## src/rtl/cdb_arbiter_if.sv

```systemverilog
// Producer/broadcast bundle for cdb_arbiter: ALU and LSB result inputs, their
// stall feedback, and the common data bus outputs.
interface cdb_arbiter_if #(
    parameter int DATA_W    = 32,
    parameter int ROB_POS_W = 4
);
    logic                 alu_valid;
    logic [DATA_W-1:0]    alu_val;
    logic [ROB_POS_W-1:0] alu_rob_pos;
    logic                 alu_stall;
    logic                 lsb_valid;
    logic [DATA_W-1:0]    lsb_val;
    logic [ROB_POS_W-1:0] lsb_rob_pos;
    logic                 lsb_stall;
    logic                 cdb_valid;
    logic [DATA_W-1:0]    cdb_val;
    logic [ROB_POS_W-1:0] cdb_rob_pos;
    logic                 cdb_src;

    modport master (
        output alu_valid, alu_val, alu_rob_pos, lsb_valid, lsb_val, lsb_rob_pos,
        input  alu_stall, lsb_stall, cdb_valid, cdb_val, cdb_rob_pos, cdb_src
    );

    modport slave (
        input  alu_valid, alu_val, alu_rob_pos, lsb_valid, lsb_val, lsb_rob_pos,
        output alu_stall, lsb_stall, cdb_valid, cdb_val, cdb_rob_pos, cdb_src
    );
endinterface

```

## src/rtl/cdb_arbiter.sv

```systemverilog
// CDB arbiter: per-source result FIFOs with bypass, one broadcast per cycle.
// Optional macro CDB_ROUND_ROBIN_EN selects round-robin tie breaking (default: LSB wins).
module cdb_arbiter #(
    parameter int DEPTH     = 2,
    parameter int DATA_W    = 32,
    parameter int ROB_POS_W = 4
) (
    input  logic          clk,
    input  logic          rst,
    input  logic          rdy,
    input  logic          rollback,
    cdb_arbiter_if.slave  bus
);
    localparam int PTR_W = $clog2(DEPTH);
    localparam int CNT_W = PTR_W + 1;
    localparam logic [CNT_W-1:0] CNT_FULL = CNT_W'(DEPTH);
    localparam logic [CNT_W-1:0] CNT_ZERO = {CNT_W{1'b0}};

    logic [DATA_W-1:0]    alu_val_mem_r [DEPTH];
    logic [ROB_POS_W-1:0] alu_pos_mem_r [DEPTH];
    logic [DATA_W-1:0]    lsb_val_mem_r [DEPTH];
    logic [ROB_POS_W-1:0] lsb_pos_mem_r [DEPTH];
    logic [PTR_W-1:0]     alu_head_r, alu_tail_r, lsb_head_r, lsb_tail_r;
    logic [CNT_W-1:0]     alu_cnt_r, lsb_cnt_r;
`ifdef CDB_ROUND_ROBIN_EN
    logic                 last_grant_r;
`endif

    logic alu_empty_s, lsb_empty_s, alu_acc_s, lsb_acc_s, alu_cand_s, lsb_cand_s;
    logic grant_alu_s, grant_lsb_s, alu_push_s, alu_pop_s, lsb_push_s, lsb_pop_s;
    logic [DATA_W-1:0]    win_val_s;
    logic [ROB_POS_W-1:0] win_pos_s;

    // Stall depends only on registered occupancy, so a same-cycle pop never releases it.
    assign bus.alu_stall = (alu_cnt_r == CNT_FULL);
    assign bus.lsb_stall = (lsb_cnt_r == CNT_FULL);

    // Candidate selection, grant decision and push/pop strobes.
    always_comb begin
        alu_empty_s = (alu_cnt_r == CNT_ZERO);
        lsb_empty_s = (lsb_cnt_r == CNT_ZERO);
        alu_acc_s   = bus.alu_valid & ~bus.alu_stall;
        lsb_acc_s   = bus.lsb_valid & ~bus.lsb_stall;
        alu_cand_s  = ~alu_empty_s | alu_acc_s;
        lsb_cand_s  = ~lsb_empty_s | lsb_acc_s;
        if (alu_cand_s && lsb_cand_s) begin
`ifdef CDB_ROUND_ROBIN_EN
            grant_lsb_s = ~last_grant_r;
`else
            grant_lsb_s = 1'b1;
`endif
            grant_alu_s = ~grant_lsb_s;
        end else begin
            grant_lsb_s = lsb_cand_s;
            grant_alu_s = alu_cand_s;
        end
        alu_pop_s  = grant_alu_s & ~alu_empty_s;
        lsb_pop_s  = grant_lsb_s & ~lsb_empty_s;
        // A granted input into an empty queue bypasses storage entirely.
        alu_push_s = alu_acc_s & ~(grant_alu_s & alu_empty_s);
        lsb_push_s = lsb_acc_s & ~(grant_lsb_s & lsb_empty_s);
        if (grant_lsb_s) begin
            if (lsb_empty_s) begin
                win_val_s = bus.lsb_val;
                win_pos_s = bus.lsb_rob_pos;
            end else begin
                win_val_s = lsb_val_mem_r[lsb_head_r];
                win_pos_s = lsb_pos_mem_r[lsb_head_r];
            end
        end else if (grant_alu_s) begin
            if (alu_empty_s) begin
                win_val_s = bus.alu_val;
                win_pos_s = bus.alu_rob_pos;
            end else begin
                win_val_s = alu_val_mem_r[alu_head_r];
                win_pos_s = alu_pos_mem_r[alu_head_r];
            end
        end else begin
            win_val_s = {DATA_W{1'b0}};
            win_pos_s = {ROB_POS_W{1'b0}};
        end
    end

    // Queue storage writes; contents need no reset since occupancy gates every read.
    always_ff @(posedge clk) begin
        if (!rst && !rollback && rdy) begin
            if (alu_push_s) begin
                alu_val_mem_r[alu_tail_r] <= bus.alu_val;
                alu_pos_mem_r[alu_tail_r] <= bus.alu_rob_pos;
            end
            if (lsb_push_s) begin
                lsb_val_mem_r[lsb_tail_r] <= bus.lsb_val;
                lsb_pos_mem_r[lsb_tail_r] <= bus.lsb_rob_pos;
            end
        end
    end

    // Pointer/count bookkeeping and the registered broadcast outputs.
    always_ff @(posedge clk) begin
        if (rst) begin
            alu_head_r      <= {PTR_W{1'b0}};
            alu_tail_r      <= {PTR_W{1'b0}};
            lsb_head_r      <= {PTR_W{1'b0}};
            lsb_tail_r      <= {PTR_W{1'b0}};
            alu_cnt_r       <= CNT_ZERO;
            lsb_cnt_r       <= CNT_ZERO;
            bus.cdb_valid   <= 1'b0;
            bus.cdb_val     <= {DATA_W{1'b0}};
            bus.cdb_rob_pos <= {ROB_POS_W{1'b0}};
            bus.cdb_src     <= 1'b0;
`ifdef CDB_ROUND_ROBIN_EN
            last_grant_r    <= 1'b1;
`endif
        end else if (rollback) begin
            alu_head_r    <= {PTR_W{1'b0}};
            alu_tail_r    <= {PTR_W{1'b0}};
            lsb_head_r    <= {PTR_W{1'b0}};
            lsb_tail_r    <= {PTR_W{1'b0}};
            alu_cnt_r     <= CNT_ZERO;
            lsb_cnt_r     <= CNT_ZERO;
            bus.cdb_valid <= 1'b0;
`ifdef CDB_ROUND_ROBIN_EN
            last_grant_r  <= 1'b1;
`endif
        end else if (rdy) begin
            alu_head_r <= alu_head_r + PTR_W'(alu_pop_s);
            alu_tail_r <= alu_tail_r + PTR_W'(alu_push_s);
            lsb_head_r <= lsb_head_r + PTR_W'(lsb_pop_s);
            lsb_tail_r <= lsb_tail_r + PTR_W'(lsb_push_s);
            alu_cnt_r  <= alu_cnt_r + CNT_W'(alu_push_s) - CNT_W'(alu_pop_s);
            lsb_cnt_r  <= lsb_cnt_r + CNT_W'(lsb_push_s) - CNT_W'(lsb_pop_s);
            bus.cdb_valid <= grant_alu_s | grant_lsb_s;
            if (grant_alu_s || grant_lsb_s) begin
                bus.cdb_val     <= win_val_s;
                bus.cdb_rob_pos <= win_pos_s;
                bus.cdb_src     <= grant_lsb_s;
`ifdef CDB_ROUND_ROBIN_EN
                last_grant_r    <= grant_lsb_s;
`endif
            end
        end
    end
endmodule

```

## src/flat_wrapper.sv

```systemverilog
// flat-port wrapper written by rule: the top's interface ports become plain ports
module cdb_arbiter_flat 
#(
    parameter int DEPTH     = 2,
    parameter int DATA_W    = 32,
    parameter int ROB_POS_W = 4
)
  (clk, rst, rdy, rollback, bus_alu_valid, bus_alu_val, bus_alu_rob_pos, bus_lsb_valid, bus_lsb_val, bus_lsb_rob_pos, bus_alu_stall, bus_lsb_stall, bus_cdb_valid, bus_cdb_val, bus_cdb_rob_pos, bus_cdb_src);
  cdb_arbiter_if #(.DATA_W(DATA_W), .ROB_POS_W(ROB_POS_W)) bus_i ();
  input  logic clk;
  input  logic rst;
  input  logic rdy;
  input  logic rollback;
  input wire logic [$bits(bus_i.alu_valid)-1:0] bus_alu_valid;
  input wire logic [$bits(bus_i.alu_val)-1:0] bus_alu_val;
  input wire logic [$bits(bus_i.alu_rob_pos)-1:0] bus_alu_rob_pos;
  input wire logic [$bits(bus_i.lsb_valid)-1:0] bus_lsb_valid;
  input wire logic [$bits(bus_i.lsb_val)-1:0] bus_lsb_val;
  input wire logic [$bits(bus_i.lsb_rob_pos)-1:0] bus_lsb_rob_pos;
  output wire logic [$bits(bus_i.alu_stall)-1:0] bus_alu_stall;
  output wire logic [$bits(bus_i.lsb_stall)-1:0] bus_lsb_stall;
  output wire logic [$bits(bus_i.cdb_valid)-1:0] bus_cdb_valid;
  output wire logic [$bits(bus_i.cdb_val)-1:0] bus_cdb_val;
  output wire logic [$bits(bus_i.cdb_rob_pos)-1:0] bus_cdb_rob_pos;
  output wire logic [$bits(bus_i.cdb_src)-1:0] bus_cdb_src;
  assign bus_i.alu_valid = bus_alu_valid;
  assign bus_i.alu_val = bus_alu_val;
  assign bus_i.alu_rob_pos = bus_alu_rob_pos;
  assign bus_i.lsb_valid = bus_lsb_valid;
  assign bus_i.lsb_val = bus_lsb_val;
  assign bus_i.lsb_rob_pos = bus_lsb_rob_pos;
  assign bus_alu_stall = bus_i.alu_stall;
  assign bus_lsb_stall = bus_i.lsb_stall;
  assign bus_cdb_valid = bus_i.cdb_valid;
  assign bus_cdb_val = bus_i.cdb_val;
  assign bus_cdb_rob_pos = bus_i.cdb_rob_pos;
  assign bus_cdb_src = bus_i.cdb_src;
  cdb_arbiter #(.DEPTH(DEPTH), .DATA_W(DATA_W), .ROB_POS_W(ROB_POS_W)) u_core (.clk(clk), .rst(rst), .rdy(rdy), .rollback(rollback), .bus(bus_i));
endmodule
```

## config.mk

```make
export PLATFORM = ihp-sg13g2
export DESIGN_NAME = cdb_arbiter_flat
export DESIGN_NICKNAME = d
export VERILOG_FILES = /design/src/rtl/cdb_arbiter_if.sv /design/src/rtl/cdb_arbiter.sv /design/src/flat_wrapper.sv
export SDC_FILE = /design/constraint.sdc
export NUM_CORES = 1
export LEC_CHECK = 0
export BUFFER_PORTS_ARGS = -buffer_cell sg13g2_buf_2
export CORE_MARGIN = 35
export CORE_UTILIZATION = 35
export DETAILED_ROUTE_END_ITERATION = 6
export GPL_TIMING_DRIVEN = 0
export PLACE_DENSITY = 0.54
export SLEW_MARGIN = 20
export SYNTH_ARGS = -nofsm -noshare
export SYNTH_HDL_FRONTEND = slang
export SYNTH_SLANG_ARGS = --single-unit
```

## constraint.sdc

```tcl
create_clock -name clk -period 1.1 [get_ports clk]
set_input_delay 0.11 -clock clk [delete_from_list [all_inputs] [get_ports clk]]
set_output_delay 0.11 -clock clk [all_outputs]
set_load 0.01 [all_outputs]
```

==> results of run 1 <==
==> cell families after synthesis <==
| group | share of synthesized area [%] |
|---|---|
| AO/OA/AOI/OAI | 10.6 |
| XOR/XNOR | 0.406 |
| buffers and inverters | 8.33 |
| flip-flops | 52.6 |
| multiplexers | 22.0 |
| other | 0.0406 |
| AND/OR/NAND/NOR | 5.98 |
==> power by group <==
group	switching (W)	internal (W)	total, W
combinational	0.000621	0.000906	0.00153
clock	0.00226	0.00433	0.00659
sequential	0.000144	0.0100	0.0102
total	0.00303	0.0153	0.0183
==> registers in the layout (all words and copies together), names as in the netlist, 2 cells and up, named ones only <==
| name | count |
|---|---|
| u_core.lsb_val_mem_r | 64 |
| u_core.bus.cdb_rob_pos | 4 |
| u_core.alu_cnt_r | 2 |
| u_core.alu_val_mem_r | 64 |
| u_core.lsb_pos_mem_r | 8 |
| u_core.bus.cdb_val | 32 |
| u_core.alu_pos_mem_r | 8 |
| u_core.lsb_cnt_r | 2 |
==> final timing paths <==
path,startpoint,to,slack [ns],cells after the start
setup / recovery,u_core.lsb_cnt_r[0],u_core.bus.cdb_val[6],-0.19,10
hold / removal,bus_alu_val[26],u_core.alu_val_mem_r[0][26],-0.04,2
hold reg to reg,u_core.bus.cdb_val[7],u_core.bus.cdb_val[7],0.30,2
setup reg to reg,u_core.lsb_cnt_r[0],u_core.bus.cdb_val[6],-0.19,10
==> worst max-delay path, stage by stage, from the launching register on <==
cell and delay [ns]:
dfrbpq_2 0.23, buf_1 0.09, or3_1 0.15, nor3_2 0.12, buf_8 0.12, buf_2 0.08
buf_8 0.07, buf_8 0.06, buf_8 0.06, a21oi_2 0.05, a221oi_1 0.13
==> placed cells by master (no fill, tap or decap), drive strengths merged <==
cell         synthesis  routed
or2                  3       3
nor3                 7       7
xor2                 2       2
nand3b              37      37
xnor2                3       3
nand2                2       2
nor2b                4       4
a21oi               76      76
and3                 1       1
tiehi                1     192
a21o                37      37
dlygate4sd3          0      72
nor4                 1       1
a221oi              36      36
o21ai                6       6
nor2                47      47
nand3                5       5
mux2               217     217
buf                 70     357
dfrbpq             192     192
inv                 40      40
or3                  1       1
nand2b               1       1
==> stage by stage <==
step | instances | util, %
CTS | 1318 | 51.2
detailed placement | 1157 | 41.3
global placement | 1094 | 40.4
global route | 1339 | 52.6
floorplan | 980 | -
finish | 1339 | 52.6
==> per-layer routing <==
metal / global-route usage, % / vias to the layer above / part of all wire, %
Metal1: - / 3898 / -
Metal2: 15.6 / 3353 / 53
Metal3: 10.9 / 59 / 46
Metal4: 0 / 0 / 0.84
Metal5: 0 / - / 0
==> timing repair <==
| item | 4_1_cts | 5_1_grt |
|---|---|---|
| resized for setup | 223 | 69 |
| endpoints found under the hold margin | 181 | 3 |
| cloned | 0 | 0 |
| setup buffers | 40 | 33 |
| endpoints found under the setup margin | 186 | 184 |
| pin swaps | 73 | 24 |
==> cell type report <==
class                           instances  area (um^2)
Tie cell                              192         1390
Buffer                                 64         1500
Timing Repair Buffer                  315         5380
Fill cell                            2671        23800
Sequential cell                       192         9410
Multi-Input combinational cell        486         7050
Inverter                               40          218
Clock buffer                           50         1510
==> reports/summary.txt, run 1 <==
status -> finished, violations left
failing checks -> negative hold slack, max-fanout violations, negative setup slack
leak pwr -> 1750 nW
antenna violations before repair -> 0
Power Dens Cells -> 691 nW/um^2
Nets -> 1,418
DIE WIDTH -> 296 um
row count -> 59
Worst VDD drop -> 0.0149 V
crit-path max FO -> 8
Synth top area share -> 52.6%
diode count -> 0
Synth Cell Area -> 17,900 um^2
skew final -> 0.00635 ns
Metal4 WL -> 374 um
largest area contributor in the netlist -> dfrbpq_1
largest net degree at the start of global routing -> 17
Setup CP Type -> flop to flop
worst rel slew slack -> 86.0%
share of cells above drive strength 1 -> 26.4%
Post-Synthesis Cells -> 789
final instance area -> 26,500 um^2
Critical Path Sink Type -> flop
CP required -> 1.33 ns
CTS Buffer Depth -> 3
number of synthesized register bits -> 192
n_taps -> 0
CP startpoint kind -> flop
Initial DRT Pass Iterations -> 4
Ports -> 118
Total GRT Usage -> 6.51%
Distinct cells, synth -> 29
global route total overflow -> 0
final setup violation count -> 178
first-pass GRT wire length -> 63,500 um
Slew Viols, Final -> 0
max cap viols -> 0
CTS H-tree lvls -> 5
WL Metal2 -> 23,700 um
pins over their fanout limit -> 1
fin crit period -> 1.29 ns
Post-DRT Antenna Nets -> 0
Worst Hold Class -> primary input to flop
setup TNS -> -24.90 ns
Power Total -> 0.0183 W
cts hold-fix bufs -> 72
Via density -> 5.46
routability cong. -> 0.513
worst-margin pin slew -> 0.350 ns
Iteration-0 DRC Markers -> 288
Final Hold Vio Count -> 3
IO Port Bufs -> 114
worst setup slack after layout -> -0.194 ns
Post-synth top flop -> dfrbpq_1
hold_ws -> -0.0376 ns
die area -> 87,600 um^2
synth cell count leaders -> mux2_1, dfrbpq_1, a21oi_1, nor2_1, inv_1
via count -> 7,310
Final Cycle Share -> 118%
area grow syn2layout -> 48.1%
Mapped Avg Cell Area -> 22.7 um^2
Ys Warns -> 1
CTS tree -> done
worst slack, placed -> -1.10 ns
Die Ht -> 296 um
vias in the first global route -> 8,047
most numerous cell in the Yosys netlist -> mux2_1
WL per Instance -> 33.3 um
RSZ-0062 raised after global routing -> true
Highest Clock Rate -> 773 MHz
CTS Buf Count -> 49
final WL -> 44,600 um
Area contributors post-synth -> dfrbpq_1, mux2_1, a221oi_1
HPWL after DPL -> 33,900 um
Clk Latency, worst-skew pair -> 0.38 ns
number of clock sinks -> 192
register area share after synthesis -> 52.6%
Critical Path AT -> 1.53 ns
drc violations -> 0
initial core utilization -> 35.5%
Metal3 wire length -> 20,500 um
cell area after placement -> 20,800 um^2
root buf cell -> buf_8
clock-pin transition on the worst setup and hold timing paths -> 0.03 ns
Core Region -> 50,300 um^2
No activity file was read; power rests on OpenSTA's default activity.
==> run 2: changes to the inputs <==
--- a/config.mk
+++ b/config.mk
@@ -7,4 +7,5 @@
 export LEC_CHECK = 0
 export BUFFER_PORTS_ARGS = -buffer_cell sg13g2_buf_2
+export CAP_MARGIN = 20
 export CORE_MARGIN = 35
 export CORE_UTILIZATION = 35
@@ -12,4 +13,5 @@
 export GPL_TIMING_DRIVEN = 0
 export PLACE_DENSITY = 0.54
+export SKIP_CTS_REPAIR_TIMING = 1
 export SLEW_MARGIN = 20
 export SYNTH_ARGS = -nofsm -noshare
==> constraint.sdc (replaced) <==
create_clock -name clk -period 1.1 [get_ports clk]
set_input_delay 0.11 -clock clk [delete_from_list [all_inputs] [get_ports clk]]
set_output_delay 0.11 -clock clk [all_outputs]
set_load 0.05 [all_outputs]
==> reports/summary.txt, run 2 (synthesis results as in run 1) <==
Ports -> 118 (unchanged)
RSZ-0062 raised after global routing -> true (unchanged)
die area -> 87,600 um^2 (unchanged)
Logic pwr share -> 8.9% (was 8.3%)
worst rel slew slack -> 89.1% (was 86.0%)
CTS Buf Count -> 49 (unchanged)
diode count -> 0 (unchanged)
area grow syn2layout -> 47.7% (was 48.1%)
Critical Path Sink Type -> flop (unchanged)
n_taps -> 0 (unchanged)
Worst Hold Class -> primary input to flop (unchanged)
IO Port Bufs -> 114 (unchanged)
Switching Fraction -> 16.9% (was 16.5%)
hold_ws -> -0.0328 ns (was -0.0376 ns)
commonest non-fill, non-tap cells in the layout -> mux2_1, tiehi, dfrbpq_1 (unchanged)
Post-DRT Antenna Nets -> 0 (unchanged)
CTS Buffer Depth -> 3 (unchanged)
Worst VDD drop -> 0.0129 V (was 0.0149 V)
DIE WIDTH -> 296 um (unchanged)
Critical Path AT -> 1.51 ns (was 1.53 ns)
status -> finished, violations left (unchanged)
final instance area -> 26,400 um^2 (was 26,500 um^2)
cell area after placement -> 20,800 um^2 (unchanged)
CTS tree -> done (unchanged)
initial core utilization -> 35.5% (unchanged)
Highest Clock Rate -> 784 MHz (was 773 MHz)
pins over their fanout limit -> 1 (unchanged)
leak pwr -> 1750 nW (about the same)
final WL -> 43,700 um (was 44,600 um)
row count -> 59 (unchanged)
HPWL after DPL -> 33,400 um (was 33,900 um)
crit-path max FO -> 8 (unchanged)
Via density -> 5.50 (was 5.46)
worst-margin pin slew -> 0.274 ns (was 0.350 ns)
routability cong. -> 0.499 (was 0.513)
max cap viols -> 0 (unchanged)
fin crit period -> 1.28 ns (was 1.29 ns)
worst setup slack after layout -> -0.176 ns (was -0.194 ns)
Clk Latency, worst-skew pair -> 0.38 ns (about the same)
root buf cell -> buf_8 (unchanged)
final setup violation count -> 180 (was 178)
Die Ht -> 296 um (unchanged)
WL per Instance -> 32.8 um (was 33.3 um)
clock-pin transition on the worst setup and hold timing paths -> 0.03 ns (about the same)
Iteration-0 DRC Markers -> 268 (was 288)
Power Dens Cells -> 697 nW/um^2 (was 691 nW/um^2)
Initial DRT Pass Iterations -> 4 (unchanged)
vias in the first global route -> 7,654 (was 8,047)
largest net degree at the start of global routing -> 17 (unchanged)
CP required -> 1.33 ns (about the same)
Nets -> 1,412 (was 1,418)
failing checks -> negative hold slack, max-fanout violations, negative setup slack (unchanged)
Seq pwr share -> 55.4% (was 55.6%)
Final Hold Vio Count -> 2 (was 3)
Net Switching -> 0.00311 W (was 0.00303 W)
Slew Viols, Final -> 0 (unchanged)
Pint -> 0.0153 W (about the same)
clock power share -> 35.7% (was 36.0%)
drc violations -> 0 (unchanged)
setup TNS -> -20.22 ns (was -24.90 ns)
share of cells above drive strength 1 -> 26.4% (about the same)
Setup CP Type -> flop to flop (unchanged)
antenna violations before repair -> 0 (unchanged)
CP startpoint kind -> flop (unchanged)
first-pass GRT wire length -> 60,600 um (was 63,500 um)
CTS H-tree lvls -> 5 (unchanged)
via count -> 7,336 (was 7,310)
global route total overflow -> 0 (unchanged)
commonest non-fill, non-tap cell in the layout -> mux2_1 (unchanged)
Core Region -> 50,300 um^2 (unchanged)
skew final -> 0.0202 ns (was 0.00635 ns)
Final Cycle Share -> 116% (was 118%)
number of clock sinks -> 192 (unchanged)
Top Registers -> u_core.alu_val_mem_r (64), u_core.lsb_val_mem_r (64), u_core.bus.cdb_val (32) (unchanged)
Total GRT Usage -> 6.21% (was 6.51%)
run 2: per-stage QoR:
stage / hold WS, ns / setup slack, ns / total power [W] / cells / utilization [%]
floorplan: 0.239 / -0.0279 / 0.0111 / 980 / -
global placement: 0.294 / -0.152 / 0.0115 / 1094 / 40.4
detailed placement: 0.295 / -0.995 / 0.0116 / 1157 / 41.3
CTS: -0.118 / -1.01 / 0.0182 / 1207 / 44.3
global route: -0.0620 / -0.224 / 0.0189 / 1333 / 52.5
finish: -0.0328 / -0.176 / 0.0184 / 1333 / 52.5
run 2: path summary, 6_finish.rpt:
check / from / endpoint / slack (ns) / cells after the start
hold / removal: bus_alu_val[3] / u_core.alu_val_mem_r[0][3] / -0.03 / 2
setup reg to reg: u_core.lsb_cnt_r[0] / u_core.bus.cdb_val[27] / -0.18 / 10
setup / recovery: u_core.lsb_cnt_r[0] / u_core.bus.cdb_val[27] / -0.18 / 10
hold reg to reg: u_core.bus.cdb_rob_pos[2] / u_core.bus.cdb_rob_pos[2] / 0.30 / 2
run 2: worst max-delay path, stage by stage (launching register included):
cell	delay (ns)
dfrbpq_2	0.20
buf_16	0.08
or3_1	0.16
buf_8	0.09
nor3_2	0.09
buf_8	0.11
buf_16	0.08
buf_16	0.07
buf_16	0.07
a21oi_2	0.05
a221oi_1	0.14
run 2: power groups by stage:
stage	Clock (W)	Combinational [W]	Sequential, W
finish	0.00657	0.00164	0.0102
detailed placement	0	0.00130	0.0103
global placement	0	0.00126	0.0103
CTS	0.00667	0.00131	0.0102
floorplan	0	0.000761	0.0104
global route	0.00696	0.00178	0.0102
run 2: cell type report:
type	instances	area [um^2]
Fill cell	2708	23900
Timing Repair Buffer	306	5220
Multi-Input combinational cell	486	7060
Clock buffer	50	1510
Sequential cell	192	9410
Inverter	40	218
Tie cell	192	1390
Buffer	67	1580
run 2: layer usage:
| metal | vias up | wire, um | global-route usage [%] |
|---|---|---|---|
| Metal4 | 0 | 858 | 0 |
| Metal5 | - | 0 | 0 |
| Metal1 | 3878 | - | - |
| Metal3 | 99 | 19900 | 10.7 |
| Metal2 | 3359 | 23000 | 14.5 |
